==> src/rtl/btn_debounce_pulse_pkg.sv <==
// ============================================================================
// Module : btn_debounce_pulse_pkg
// Brief  : Shared FSM encoding, board defaults and config check for the button
//          conditioner.
// Rev    : 1.0
// ============================================================================
`default_nettype none

package btn_debounce_pulse_pkg;

    typedef enum logic [1:0] {
        S_IDLE   = 2'd0,
        S_CHK_HI = 2'd1,
        S_HELD   = 2'd2,
        S_CHK_LO = 2'd3
    } btn_state_t;

    // Defaults sized for a 50 MHz board clock.
    localparam int DEF_DB_CYCLES    = 1_000_000;
    localparam int DEF_CNT_W        = 20;
    localparam int DEF_REPEAT_DELAY = 50_000_000;
    localparam int DEF_REPEAT_RATE  = 10_000_000;

    function automatic bit cfg_ok(input longint db, input longint cw,
                                  input longint dly, input longint rate);
        return (db >= 1) && (cw >= 1) && (cw <= 32) &&
               ((db - 1) < (longint'(1) << cw)) && (dly >= 1) && (rate >= 1);
    endfunction

endpackage

`default_nettype wire

==> src/rtl/btn_debounce_pulse_sync_2ff.sv <==
// ============================================================================
// Module : sync_2ff
// Brief  : Two-flop synchroniser for a single asynchronous input pin.
// Rev    : 1.0
// ============================================================================
`default_nettype none

module sync_2ff (
    input  logic clk,
    input  logic rst_n,
    input  logic d,
    output logic q
);

    logic meta_q;
    logic sync_q;

    always_ff @(posedge clk or negedge rst_n) begin
        if (!rst_n) begin
            meta_q <= 1'b0;
            sync_q <= 1'b0;
        end else begin
            meta_q <= d;
            sync_q <= meta_q;
        end
    end

    assign q = sync_q;

endmodule

`default_nettype wire

==> src/rtl/btn_debounce_pulse.sv <==
// ============================================================================
// Module : btn_debounce_pulse
// Brief  : Synchronise, debounce and edge-pulse one push-button. Define
//          BTN_AUTOREPEAT_EN to add held-button auto-repeat presses.
// Rev    : 1.0
// ============================================================================
`default_nettype none

module btn_debounce_pulse
    import btn_debounce_pulse_pkg::*;
#(
    parameter int DB_CYCLES    = DEF_DB_CYCLES,
    parameter int CNT_W        = DEF_CNT_W,
    parameter int REPEAT_DELAY = DEF_REPEAT_DELAY,
    parameter int REPEAT_RATE  = DEF_REPEAT_RATE
) (
    input  logic clk,
    input  logic rst_n,
    input  logic btn_raw,
    output logic btn_level,
    output logic btn_press,
    output logic btn_rel
);

    generate
        if (!cfg_ok(DB_CYCLES, CNT_W, REPEAT_DELAY, REPEAT_RATE)) begin : g_cfg_bad
            $error("btn_debounce_pulse: invalid DB_CYCLES/CNT_W/REPEAT configuration");
        end
    endgenerate

    // Entering CHK_* already counts as the first stable sample, so the last
    // count value before acceptance is DB_CYCLES-2.
    localparam bit             DB_ONE  = (DB_CYCLES == 1);
    localparam logic [CNT_W-1:0] DB_LAST = CNT_W'((DB_CYCLES >= 2) ? (DB_CYCLES - 2) : 0);

    logic btn_s;

    sync_2ff u_sync (
        .clk   (clk),
        .rst_n (rst_n),
        .d     (btn_raw),
        .q     (btn_s)
    );

    btn_state_t        state_q, state_d;
    logic [CNT_W-1:0]  cnt_q, cnt_d;
    logic              level_q, level_d;
    logic              press_q, press_d;
    logic              rel_q, rel_d;

`ifdef BTN_AUTOREPEAT_EN
    localparam int RPT_MAX = (REPEAT_DELAY > REPEAT_RATE) ? REPEAT_DELAY : REPEAT_RATE;
    localparam int RPT_W   = (RPT_MAX > 1) ? $clog2(RPT_MAX + 1) : 1;
    localparam logic [RPT_W-1:0] RPT_FIRST_LAST = RPT_W'(REPEAT_DELAY - 1);
    localparam logic [RPT_W-1:0] RPT_RATE_LAST  = RPT_W'(REPEAT_RATE - 1);

    logic [RPT_W-1:0] rpt_q, rpt_d;
    logic             first_q, first_d;
`endif

    always_comb begin
        state_d = state_q;
        cnt_d   = cnt_q;
        level_d = level_q;
        press_d = 1'b0;
        rel_d   = 1'b0;
`ifdef BTN_AUTOREPEAT_EN
        rpt_d   = rpt_q;
        first_d = first_q;
`endif
        unique case (state_q)
            S_IDLE: begin
                if (btn_s) begin
                    cnt_d = '0;
                    if (DB_ONE) begin
                        state_d = S_HELD;
                        level_d = 1'b1;
                        press_d = 1'b1;
                    end else begin
                        state_d = S_CHK_HI;
                    end
                end
            end
            S_CHK_HI: begin
                if (!btn_s) begin
                    state_d = S_IDLE;
                    cnt_d   = '0;
                end else if (cnt_q == DB_LAST) begin
                    state_d = S_HELD;
                    cnt_d   = '0;
                    level_d = 1'b1;
                    press_d = 1'b1;
                end else if (cnt_q != '1) begin
                    cnt_d = cnt_q + 1'b1;
                end
            end
            S_HELD: begin
                if (!btn_s) begin
                    cnt_d = '0;
                    if (DB_ONE) begin
                        state_d = S_IDLE;
                        level_d = 1'b0;
                        rel_d   = 1'b1;
                    end else begin
                        state_d = S_CHK_LO;
                    end
                end
            end
            S_CHK_LO: begin
                if (btn_s) begin
                    state_d = S_HELD;
                    cnt_d   = '0;
                end else if (cnt_q == DB_LAST) begin
                    state_d = S_IDLE;
                    cnt_d   = '0;
                    level_d = 1'b0;
                    rel_d   = 1'b1;
                end else if (cnt_q != '1) begin
                    cnt_d = cnt_q + 1'b1;
                end
            end
            default: begin
                state_d = S_IDLE;
                cnt_d   = '0;
                level_d = 1'b0;
            end
        endcase

`ifdef BTN_AUTOREPEAT_EN
        // Repeat count advances only while settled in HELD; CHK_LO holds it.
        if (press_d) begin
            rpt_d   = '0;
            first_d = 1'b1;
        end else if (state_q == S_HELD && btn_s) begin
            if (rpt_q == (first_q ? RPT_FIRST_LAST : RPT_RATE_LAST)) begin
                rpt_d   = '0;
                first_d = 1'b0;
                press_d = 1'b1;
            end else begin
                rpt_d = rpt_q + 1'b1;
            end
        end else if (state_d == S_IDLE) begin
            rpt_d   = '0;
            first_d = 1'b1;
        end
`endif
    end

    always_ff @(posedge clk or negedge rst_n) begin
        if (!rst_n) begin
            state_q <= S_IDLE;
            cnt_q   <= '0;
            level_q <= 1'b0;
            press_q <= 1'b0;
            rel_q   <= 1'b0;
`ifdef BTN_AUTOREPEAT_EN
            rpt_q   <= '0;
            first_q <= 1'b1;
`endif
        end else begin
            state_q <= state_d;
            cnt_q   <= cnt_d;
            level_q <= level_d;
            press_q <= press_d;
            rel_q   <= rel_d;
`ifdef BTN_AUTOREPEAT_EN
            rpt_q   <= rpt_d;
            first_q <= first_d;
`endif
        end
    end

    assign btn_level = level_q;
    assign btn_press = press_q;
    assign btn_rel   = rel_q;

endmodule

`default_nettype wire

==> config.mk <==
export PLATFORM = ihp-sg13g2
export DESIGN_NAME = btn_debounce_pulse
export DESIGN_NICKNAME = d
export VERILOG_FILES = /design/src/rtl/btn_debounce_pulse_pkg.sv /design/src/rtl/btn_debounce_pulse_sync_2ff.sv /design/src/rtl/btn_debounce_pulse.sv
export SDC_FILE = /design/constraint.sdc
export NUM_CORES = 1
export LEC_CHECK = 0
export ABC_AREA = 1
export BUFFER_PORTS_ARGS = -buffer_cell sg13g2_buf_4
export CORE_MARGIN = 20
export CORE_UTILIZATION = 45
export DETAILED_ROUTE_END_ITERATION = 6
export PLACE_DENSITY = 0.73
export SYNTH_ARGS = -nofsm -noshare
export SYNTH_HDL_FRONTEND = slang
export SYNTH_SLANG_ARGS = --single-unit
==> constraint.sdc <==
create_clock -name clk -period 2.58 [get_ports clk]
set_input_delay 0.129 -clock clk [delete_from_list [all_inputs] [get_ports clk]]
set_output_delay 0.129 -clock clk [all_outputs]
set_load 0.02 [all_outputs]
==> ihp-sg13g2_excerpts/config.mk <==
# From ihp-sg13g2/config.mk (excerpt)
# The design's config.mk overrides what is set with ?=.
export DONT_USE_CELLS += \
sg13g2_lgcp_1 \
sg13g2_sighold \
sg13g2_slgcp_1 \
sg13g2_dfrbp_2
export MIN_ROUTING_LAYER    ?= Metal2
export MAX_ROUTING_LAYER    ?= Metal5
==> ihp-sg13g2_excerpts/tech.lef <==
# From ihp-sg13g2/lef/sg13g2_tech.lef (excerpt)
LAYER Metal2
  TYPE ROUTING ;
  DIRECTION VERTICAL ;
  PITCH 0.48 ;
  WIDTH 0.20 ;
END Metal2
LAYER Metal3
  TYPE ROUTING ;
  DIRECTION HORIZONTAL ;
  PITCH 0.42 ;
  WIDTH 0.20 ;
END Metal3
LAYER Metal4
  TYPE ROUTING ;
  DIRECTION VERTICAL ;
  PITCH 0.48 ;
  WIDTH 0.20 ;
END Metal4
LAYER Metal5
  TYPE ROUTING ;
  DIRECTION HORIZONTAL ;
  PITCH 0.42 ;
  WIDTH 0.20 ;
END Metal5
# From ihp-sg13g2/lef/sg13g2_stdcell.lef (excerpt)
SITE CoreSite
  CLASS CORE ;
  SIZE 0.48 BY 3.78 ;
END CoreSite
==> ihp-sg13g2_excerpts/setRC.tcl <==
# From ihp-sg13g2/setRC.tcl (excerpt)
# Resistance in kohm and capacitance in pF, per um of wire. Final timing uses extracted values instead.
set_layer_rc -layer Metal2 -resistance 2.53519E-03 -capacitance 1.69121E-04
set_layer_rc -layer Metal3 -resistance 1.54329E-03 -capacitance 1.82832E-04
set_layer_rc -layer Metal4 -resistance 6.31424E-04 -capacitance 1.66454E-04
set_layer_rc -layer Metal5 -resistance 6.84051E-04 -capacitance 8.57431E-05
set_wire_rc -signal -resistance 2.07259E-03 -capacitance 1.73072E-04
set_wire_rc -clock -resistance 2.48603E-03 -capacitance 1.44812E-04
==> ihp-sg13g2_excerpts/cells.lib <==
/* Excerpt of the cell library that the flow read, with its values unchanged. It holds, for a
   selection of cell families, the type with the most total area after synthesis. It also covers
   part of the worst setup path after layout. Some of that path's arcs have their delay table, with
   only the index points near the path's slews and loads. Everything else is left out. */
/* ihp-sg13g2/lib/sg13g2_stdcell_typ_1p20V_25C.lib */
library (sg13g2_stdcell_typ_1p20V_25C) {
  delay_model : table_lookup;
  capacitive_load_unit (1,pf);
  leakage_power_unit : "1pW";
  time_unit : "1ns";
  voltage_unit : "1V";
  input_threshold_pct_fall : 50;
  input_threshold_pct_rise : 50;
  nom_temperature : 25;
  nom_voltage : 1.2;
  output_threshold_pct_fall : 50;
  output_threshold_pct_rise : 50;
  slew_lower_threshold_pct_fall : 20;
  slew_lower_threshold_pct_rise : 20;
  slew_upper_threshold_pct_fall : 80;
  slew_upper_threshold_pct_rise : 80;
  operating_conditions (sg13g2_stdcell_typ_1p20V_25C) {
    process : 1;
    temperature : 25;
    voltage : 1.2;
  }
  lu_table_template (TIMING_DELAY_7x7ds1) {
    variable_1 : input_net_transition;
    variable_2 : total_output_net_capacitance;
  }
  cell (sg13g2_buf_1) {
    area : 7.2576;
    pin (X) {
      direction : "output";
      function : "A";
      timing () {
        related_pin : "A";
        timing_sense : positive_unate;
        timing_type : combinational;
        cell_fall (TIMING_DELAY_7x7ds1) {
          index_1 ("0.0966, 0.174");
          index_2 ("0.039, 0.0648, 0.108");
          values ( \
            "0.177085, 0.234525, 0.330515", \
            "0.198522, 0.256115, 0.352066" \
          );
        }
      }
    }
    pin (A) {
      direction : "input";
      capacitance : 0.00226339;
    }
  }
  cell (sg13g2_dfrbpq_1) {
    area : 48.9888;
    cell_leakage_power : 510.516;
    pin (Q) {
      direction : "output";
      function : "IQ";
      timing () {
        related_pin : "CLK";
        timing_sense : non_unate;
        timing_type : rising_edge;
        cell_rise (TIMING_DELAY_7x7ds1) {
          index_1 ("0.0186, 0.0966, 0.174");
          index_2 ("0.001, 0.0234, 0.039");
          values ( \
            "0.156312, 0.221556, 0.264872", \
            "0.193883, 0.259702, 0.303134", \
            "0.219552, 0.28525, 0.328671" \
          );
        }
      }
    }
    pin (CLK) {
      direction : "input";
      capacitance : 0.00276968;
    }
    pin (D) {
      direction : "input";
      capacitance : 0.00141962;
    }
    pin (RESET_B) {
      direction : "input";
      capacitance : 0.00508666;
    }
    ff (IQ,IQN) {
      clear : "RESET_B'";
      clocked_on : "CLK";
      next_state : "D";
    }
  }
  cell (sg13g2_inv_1) {
    area : 5.4432;
    cell_leakage_power : 63.0032;
    pin (Y) {
      direction : "output";
      function : "!(A)";
    }
    pin (A) {
      direction : "input";
      capacitance : 0.00286745;
    }
  }
  cell (sg13g2_nand2_1) {
    area : 7.2576;
    cell_leakage_power : 81.2456;
    pin (Y) {
      direction : "output";
      function : "!(A*B)";
      timing () {
        related_pin : "A";
        timing_sense : negative_unate;
        timing_type : combinational;
        cell_rise (TIMING_DELAY_7x7ds1) {
          index_1 ("0.0186, 0.0966, 0.174, 0.3294");
          index_2 ("0.001, 0.0234, 0.039");
          values ( \
            "0.022718, 0.0868603, 0.130096", \
            "0.0437056, 0.129513, 0.174291", \
            "0.0541793, 0.163308, 0.213434", \
            "0.0673349, 0.215685, 0.278617" \
          );
        }
      }
    }
    pin (A) {
      direction : "input";
      capacitance : 0.00288593;
    }
    pin (B) {
      direction : "input";
      capacitance : 0.00297812;
    }
  }
  cell (sg13g2_nand4_1) {
    area : 10.8864;
    pin (Y) {
      direction : "output";
      function : "!(A*B*C*D)";
      timing () {
        related_pin : "A";
        timing_sense : negative_unate;
        timing_type : combinational;
        cell_fall (TIMING_DELAY_7x7ds1) {
          index_1 ("0.0966, 0.174, 0.3294, 0.6408");
          index_2 ("0.001, 0.0234, 0.039");
          values ( \
            "0.0832838, 0.269501, 0.392465", \
            "0.101703, 0.302745, 0.426483", \
            "0.128065, 0.362824, 0.492718", \
            "0.166688, 0.458366, 0.607765" \
          );
        }
      }
    }
    pin (A) {
      direction : "input";
      capacitance : 0.00287103;
    }
    pin (B) {
      direction : "input";
      capacitance : 0.00301034;
    }
    pin (C) {
      direction : "input";
      capacitance : 0.00302907;
    }
    pin (D) {
      direction : "input";
      capacitance : 0.00299934;
    }
  }
  cell (sg13g2_nor2_2) {
    area : 10.8864;
    pin (Y) {
      direction : "output";
      function : "!(A+B)";
      timing () {
        related_pin : "B";
        timing_sense : negative_unate;
        timing_type : combinational;
        cell_rise (TIMING_DELAY_7x7ds1) {
          index_1 ("0.0186, 0.0966");
          index_2 ("0.0234, 0.039, 0.0648");
          values ( \
            "0.0993172, 0.144975, 0.219761", \
            "0.133242, 0.179925, 0.255235" \
          );
        }
      }
    }
    pin (A) {
      direction : "input";
      capacitance : 0.00580332;
    }
    pin (B) {
      direction : "input";
      capacitance : 0.00560432;
    }
  }
  cell (sg13g2_xnor2_1) {
    area : 14.5152;
    cell_leakage_power : 194.767;
    pin (Y) {
      direction : "output";
      function : "!(A^B)";
    }
    pin (A) {
      direction : "input";
      capacitance : 0.00562179;
    }
    pin (B) {
      direction : "input";
      capacitance : 0.00508831;
    }
  }
}
Use of the excerpt's cells after synthesis
{"cell": "dfrbpq_1", "count": 27, "area_um2": 1322.7}
{"cell": "nand2_1", "count": 62, "area_um2": 450.0}
{"cell": "xnor2_1", "count": 9, "area_um2": 130.6}
{"cell": "inv_1", "count": 20, "area_um2": 108.9}
{"cell": "nand4_1", "count": 5, "area_um2": 54.4}
{"cell": "buf_1", "count": 2, "area_um2": 14.5}
{"cell": "nor2_2", "count": 1, "area_um2": 10.9}
{"cell": "types not in the excerpt (14)", "count": 75, "area_um2": 800.2}
{"cell": "total", "count": 201, "area_um2": 2892.2}

Cell delays on the worst setup path of the routed design
Extracted parasitics: loads include the wires, and delays are computed at the effective capacitance, not at the whole load.
{"block": "layout_launch", "path_kind": "register to register", "launch_clk_at_ns": 0.1981}
{"cell": "dfrbpq_1", "arc": "CLK to Q", "edges": "rise to rise", "input_wire_delay_ns": 0.0000, "input_transition_ns": 0.0505, "fanout": 5, "load_cap_pF": 0.0271, "cell_delay_ns": 0.2473}
{"cell": "nand2_2", "arc": "B to Y", "edges": "rise to fall", "input_wire_delay_ns": 0.0004, "input_transition_ns": 0.1158, "fanout": 3, "load_cap_pF": 0.0179, "cell_delay_ns": 0.1038}
{"cell": "nor2_2", "arc": "B to Y", "edges": "fall to rise", "input_wire_delay_ns": 0.0001, "input_transition_ns": 0.0746, "fanout": 6, "load_cap_pF": 0.0266, "cell_delay_ns": 0.1332}
{"cell": "nand4_1", "arc": "A to Y", "edges": "rise to fall", "input_wire_delay_ns": 0.0003, "input_transition_ns": 0.1273, "fanout": 3, "load_cap_pF": 0.0164, "cell_delay_ns": 0.2222}
{"cell": "nor3_2", "arc": "C to Y", "edges": "fall to rise", "input_wire_delay_ns": 0.0001, "input_transition_ns": 0.2146, "fanout": 3, "load_cap_pF": 0.0138, "cell_delay_ns": 0.1560}
{"cell": "nand4_1", "arc": "A to Y", "edges": "rise to fall", "input_wire_delay_ns": 0.0001, "input_transition_ns": 0.1416, "fanout": 4, "load_cap_pF": 0.0218, "cell_delay_ns": 0.2751}
{"cell": "nor3_2", "arc": "C to Y", "edges": "fall to rise", "input_wire_delay_ns": 0.0003, "input_transition_ns": 0.2728, "fanout": 5, "load_cap_pF": 0.0196, "cell_delay_ns": 0.1994}
{"cell": "nand4_1", "arc": "A to Y", "edges": "rise to fall", "input_wire_delay_ns": 0.0002, "input_transition_ns": 0.1823, "fanout": 3, "load_cap_pF": 0.0111, "cell_delay_ns": 0.1942}
{"cell": "buf_1", "arc": "A to X", "edges": "fall to fall", "input_wire_delay_ns": 0.0001, "input_transition_ns": 0.1694, "fanout": 8, "load_cap_pF": 0.0495, "cell_delay_ns": 0.2202}
{"cell": "nand2_1", "arc": "A to Y", "edges": "fall to rise", "input_wire_delay_ns": 0.0005, "input_transition_ns": 0.1583, "fanout": 1, "load_cap_pF": 0.0038, "cell_delay_ns": 0.0652}
{"cell": "nand2_1", "arc": "A to Y", "edges": "rise to fall", "input_wire_delay_ns": 0.0000, "input_transition_ns": 0.0511, "fanout": 1, "load_cap_pF": 0.0040, "cell_delay_ns": 0.0534}
{"cell": "nand2_1", "arc": "A to Y", "edges": "fall to rise", "input_wire_delay_ns": 0.0000, "input_transition_ns": 0.0451, "fanout": 1, "load_cap_pF": 0.0019, "cell_delay_ns": 0.0326}
{"block": "layout_path_end", "arrival_ns": 2.1028, "required_time_ns": 2.6599, "setup_slack_ns": 0.5571}

==> out/qor.csv <==
stage,metric,value,unit
floorplanning,die_h,120,um
power,power,0.865,mW
cells_and_area,drive_gt1_share,21.3,%
cts,cts_buffers,5,
place,dpl.cell_count,209,
yosys,syn_inst,201,
setup_path,slowest_delay,0.28,ns
yosys,synth_top_cell_by_area,dfrbpq_1,
cts,clk_latency,0.20,ns
cts,cts.clk_slew.worst_paths,0.05,ns
setup_path,cp.required,2.66,ns
floorplanning,dieArea,14400,um^2
floorplanning,core_area,6020,um^2
floorplanning,io_pins,6,
drt,drtIter0Drc,46,
cells_and_area,antenna_cells,0,
place,gp_congestion,0.453,
timing,fin_hold_ws,0.128,ns
timing,tightest_slew,0.397,ns
cells_and_area,fin_util,50.3,%
worst_hold_path,min_path_type,input port to async pin,
grt,overflow,0,
floorplanning,die_w,120,um
cts,cts_tree,built,
floorplanning,taps,0,
drt,firstDrtPassIters,4,
setup_path,startpoint,cnt_q[0],
yosys,synth_flop_cell,dfrbpq_1,
cells_and_area,multi_input_area,1360,um^2
setup_path,r2r_start,cnt_q[0],
place,post-dp-hpwl,3070,um
drt,route.metal4.wl,44,um
power,powerDensity,286,nW/um^2
yosys,synth_top_area_share,45.7,%
grt,antenna_found_initial,0,
cells_and_area,finalNetCount,220,
yosys,yosys_warnings,1,
timing,finClkSkew,0.00636,ns
setup_path,cp_max_fo,8,
floorplanning,initial_core_util,48.0,%
drt,vias_per_cell,5.68,
grt,grt_max_degree,9,
timing,drv_fanout,0,
timing,rsz0062_at_grt,false,
power,ir_drop,1.99,mV
drt,totalWireLength,3960,um
cts,post_cts_resized,0,
timing,hold_viol_final,0,
timing,drv_slew,0,
drt,drc,0,
yosys,synth.ff_latch_count,27,
yosys,synth_area,2890,um^2
run_status,outcome,finished clean,
cells_and_area,fin_cells,216,
timing,max_slew_margin,84.2,%
cts,ctsHoldBuffers,0,
yosys,synthTopCellsByCount,"nand2_1 (62), nand2_2 (32), dfrbpq_1 (27)",
timing,clock.fmax,494,MHz
cells_and_area,nFillCells,360,
yosys,synth_fp_nets,204,
grt,groute.usage.overall,4.09,%
cts,cts_max_level,2,
timing,tns,0,ns
setup_path,critical_path.cell_chain,nand2_2 > nor2_2 > nand4_1 > nor3_2 > nand4_1 > nor3_2 > nand4_1 > buf_1 > nand2_1 > nand2_1 > nand2_1,
yosys,synth.most_common_cell,nand2_1,
setup_path,crit_path_top_delay_cell,nand4_1,
cells_and_area,regArea,1320,um^2
flow_run,cap_viol_max_count,0,
grt,first_global_vias,1244,
setup_path,start_kind,register,
cells_and_area,syn2layout_area_growth,4.71,%
cts,cts_sinks,27,
drt,drt.antenna.violating_nets,0,
place,io_buffers,5,
timing,post-route-min-period,2.02,ns
setup_path,worst_ep_arrival_time,2.10,ns
drt,vias,1226,
drt,metal2Wirelength,2130,um
yosys,synth_cell_types,21,
yosys,yosysSeqAreaShare,45.7,%
floorplanning,rows,20,
drt,metal3_length,1790,um
timing,finalCritPeriodShare,78.4,%
drt,wl_per_cell,18.4,um
timing,setup_viol,0,
yosys,ys_top_cells_by_area,"dfrbpq_1 (46%), nand2_1 (16%), nand2_2 (12%)",
setup_path,endpoint_kind,register,
yosys,syn_area_per_cell,14.4,um^2
cts,root_buffer,buf_4,
grt,grt_pass1_wl,6690,um
power,p_leak,200,nW
setup_path,critical_path_class,register to register,
cts,postCtsSetupRepairBufs,0,
cts,cts_buffer_depth,2,
## worst max-delay path: cells and delay by family (launching register included)
| kind | cells | cell delay (ns) |
|---|---|---|
| buf+inv | 1 | 0.22 |
| flops | 1 | 0.25 |
| simple gates | 10 | 1.43 |
## power by group
part           total (mW)  switching [mW]  internal, mW
clock network       0.159          0.0861        0.0728
registers           0.614          0.0179         0.596
logic              0.0926          0.0628        0.0298
## registers in the layout, summed over array words and instances (netlist names)
register	flops
btn_level	1
btn_press	1
btn_rel	1
cnt_q	20
state_q	2
u_sync.meta_q	1
u_sync.q	1
## cell families after synthesis
| logic type | count (synthesis) | synth area share, % |
|---|---|---|
| AND/OR/NAND/NOR | 132 | 40.5 |
| AO/OA/AOI/OAI | 7 | 2.20 |
| buffers and inverters | 26 | 7.09 |
| XOR/XNOR | 9 | 4.52 |
| flip-flops | 27 | 45.7 |
## layout by cell type (no fill, tap or decap), drive strengths merged
master / synthesis / routed
o21ai: 2 / 2
nor4: 4 / 4
nor2: 7 / 7
nand2b: 5 / 5
buf: 5 / 18
and4: 1 / 1
nand2: 94 / 94
inv: 21 / 22
a21oi: 5 / 5
nor2b: 2 / 2
dfrbpq: 27 / 27
xnor2: 9 / 9
nand3: 8 / 8
nor3: 6 / 6
dlygate4sd3: 0 / 1
nand4: 5 / 5
## stage by stage
step / worst slack [ns] / area (um^2)
2_1_floorplan: 0.937 / 2890
3_3_place_gp: 0.738 / 2930
3_5_place_dp: 0.610 / 2930
4_1_cts: 0.579 / 3010
5_1_grt: 0.316 / 3030
6_report: 0.557 / 3030
## layout make-up
class / instances / area share (%)
clock buffer: 5 / 2.40
clock inverter: 1 / 0.180
inverter: 21 / 3.83
multi-input combinational: 148 / 45.1
sequential: 27 / 43.7
timing repair buffer: 14 / 4.85
## metal layers
metal / part of all wire [%] / GRT usage, % / vias up
Metal1: - / - / 679
Metal2: 54 / 9.90 / 535
Metal3: 45 / 6.83 / 12
Metal4: 1.1 / 0 / 0
Metal5: 0 / 0 / -
## final timing paths
check                             to  slack [ns]  cells past startpoint
max in group asynchronous  cnt_q[17]        2.14                      2
hold / removal             cnt_q[19]        0.13                      1
hold reg to reg             u_sync.q        0.20                      0
setup / recovery           cnt_q[12]        0.56                     11
setup reg to reg           cnt_q[12]        0.56                     11
min in group clk            u_sync.q        0.20                      0
(Power assumes the default switching activity.)
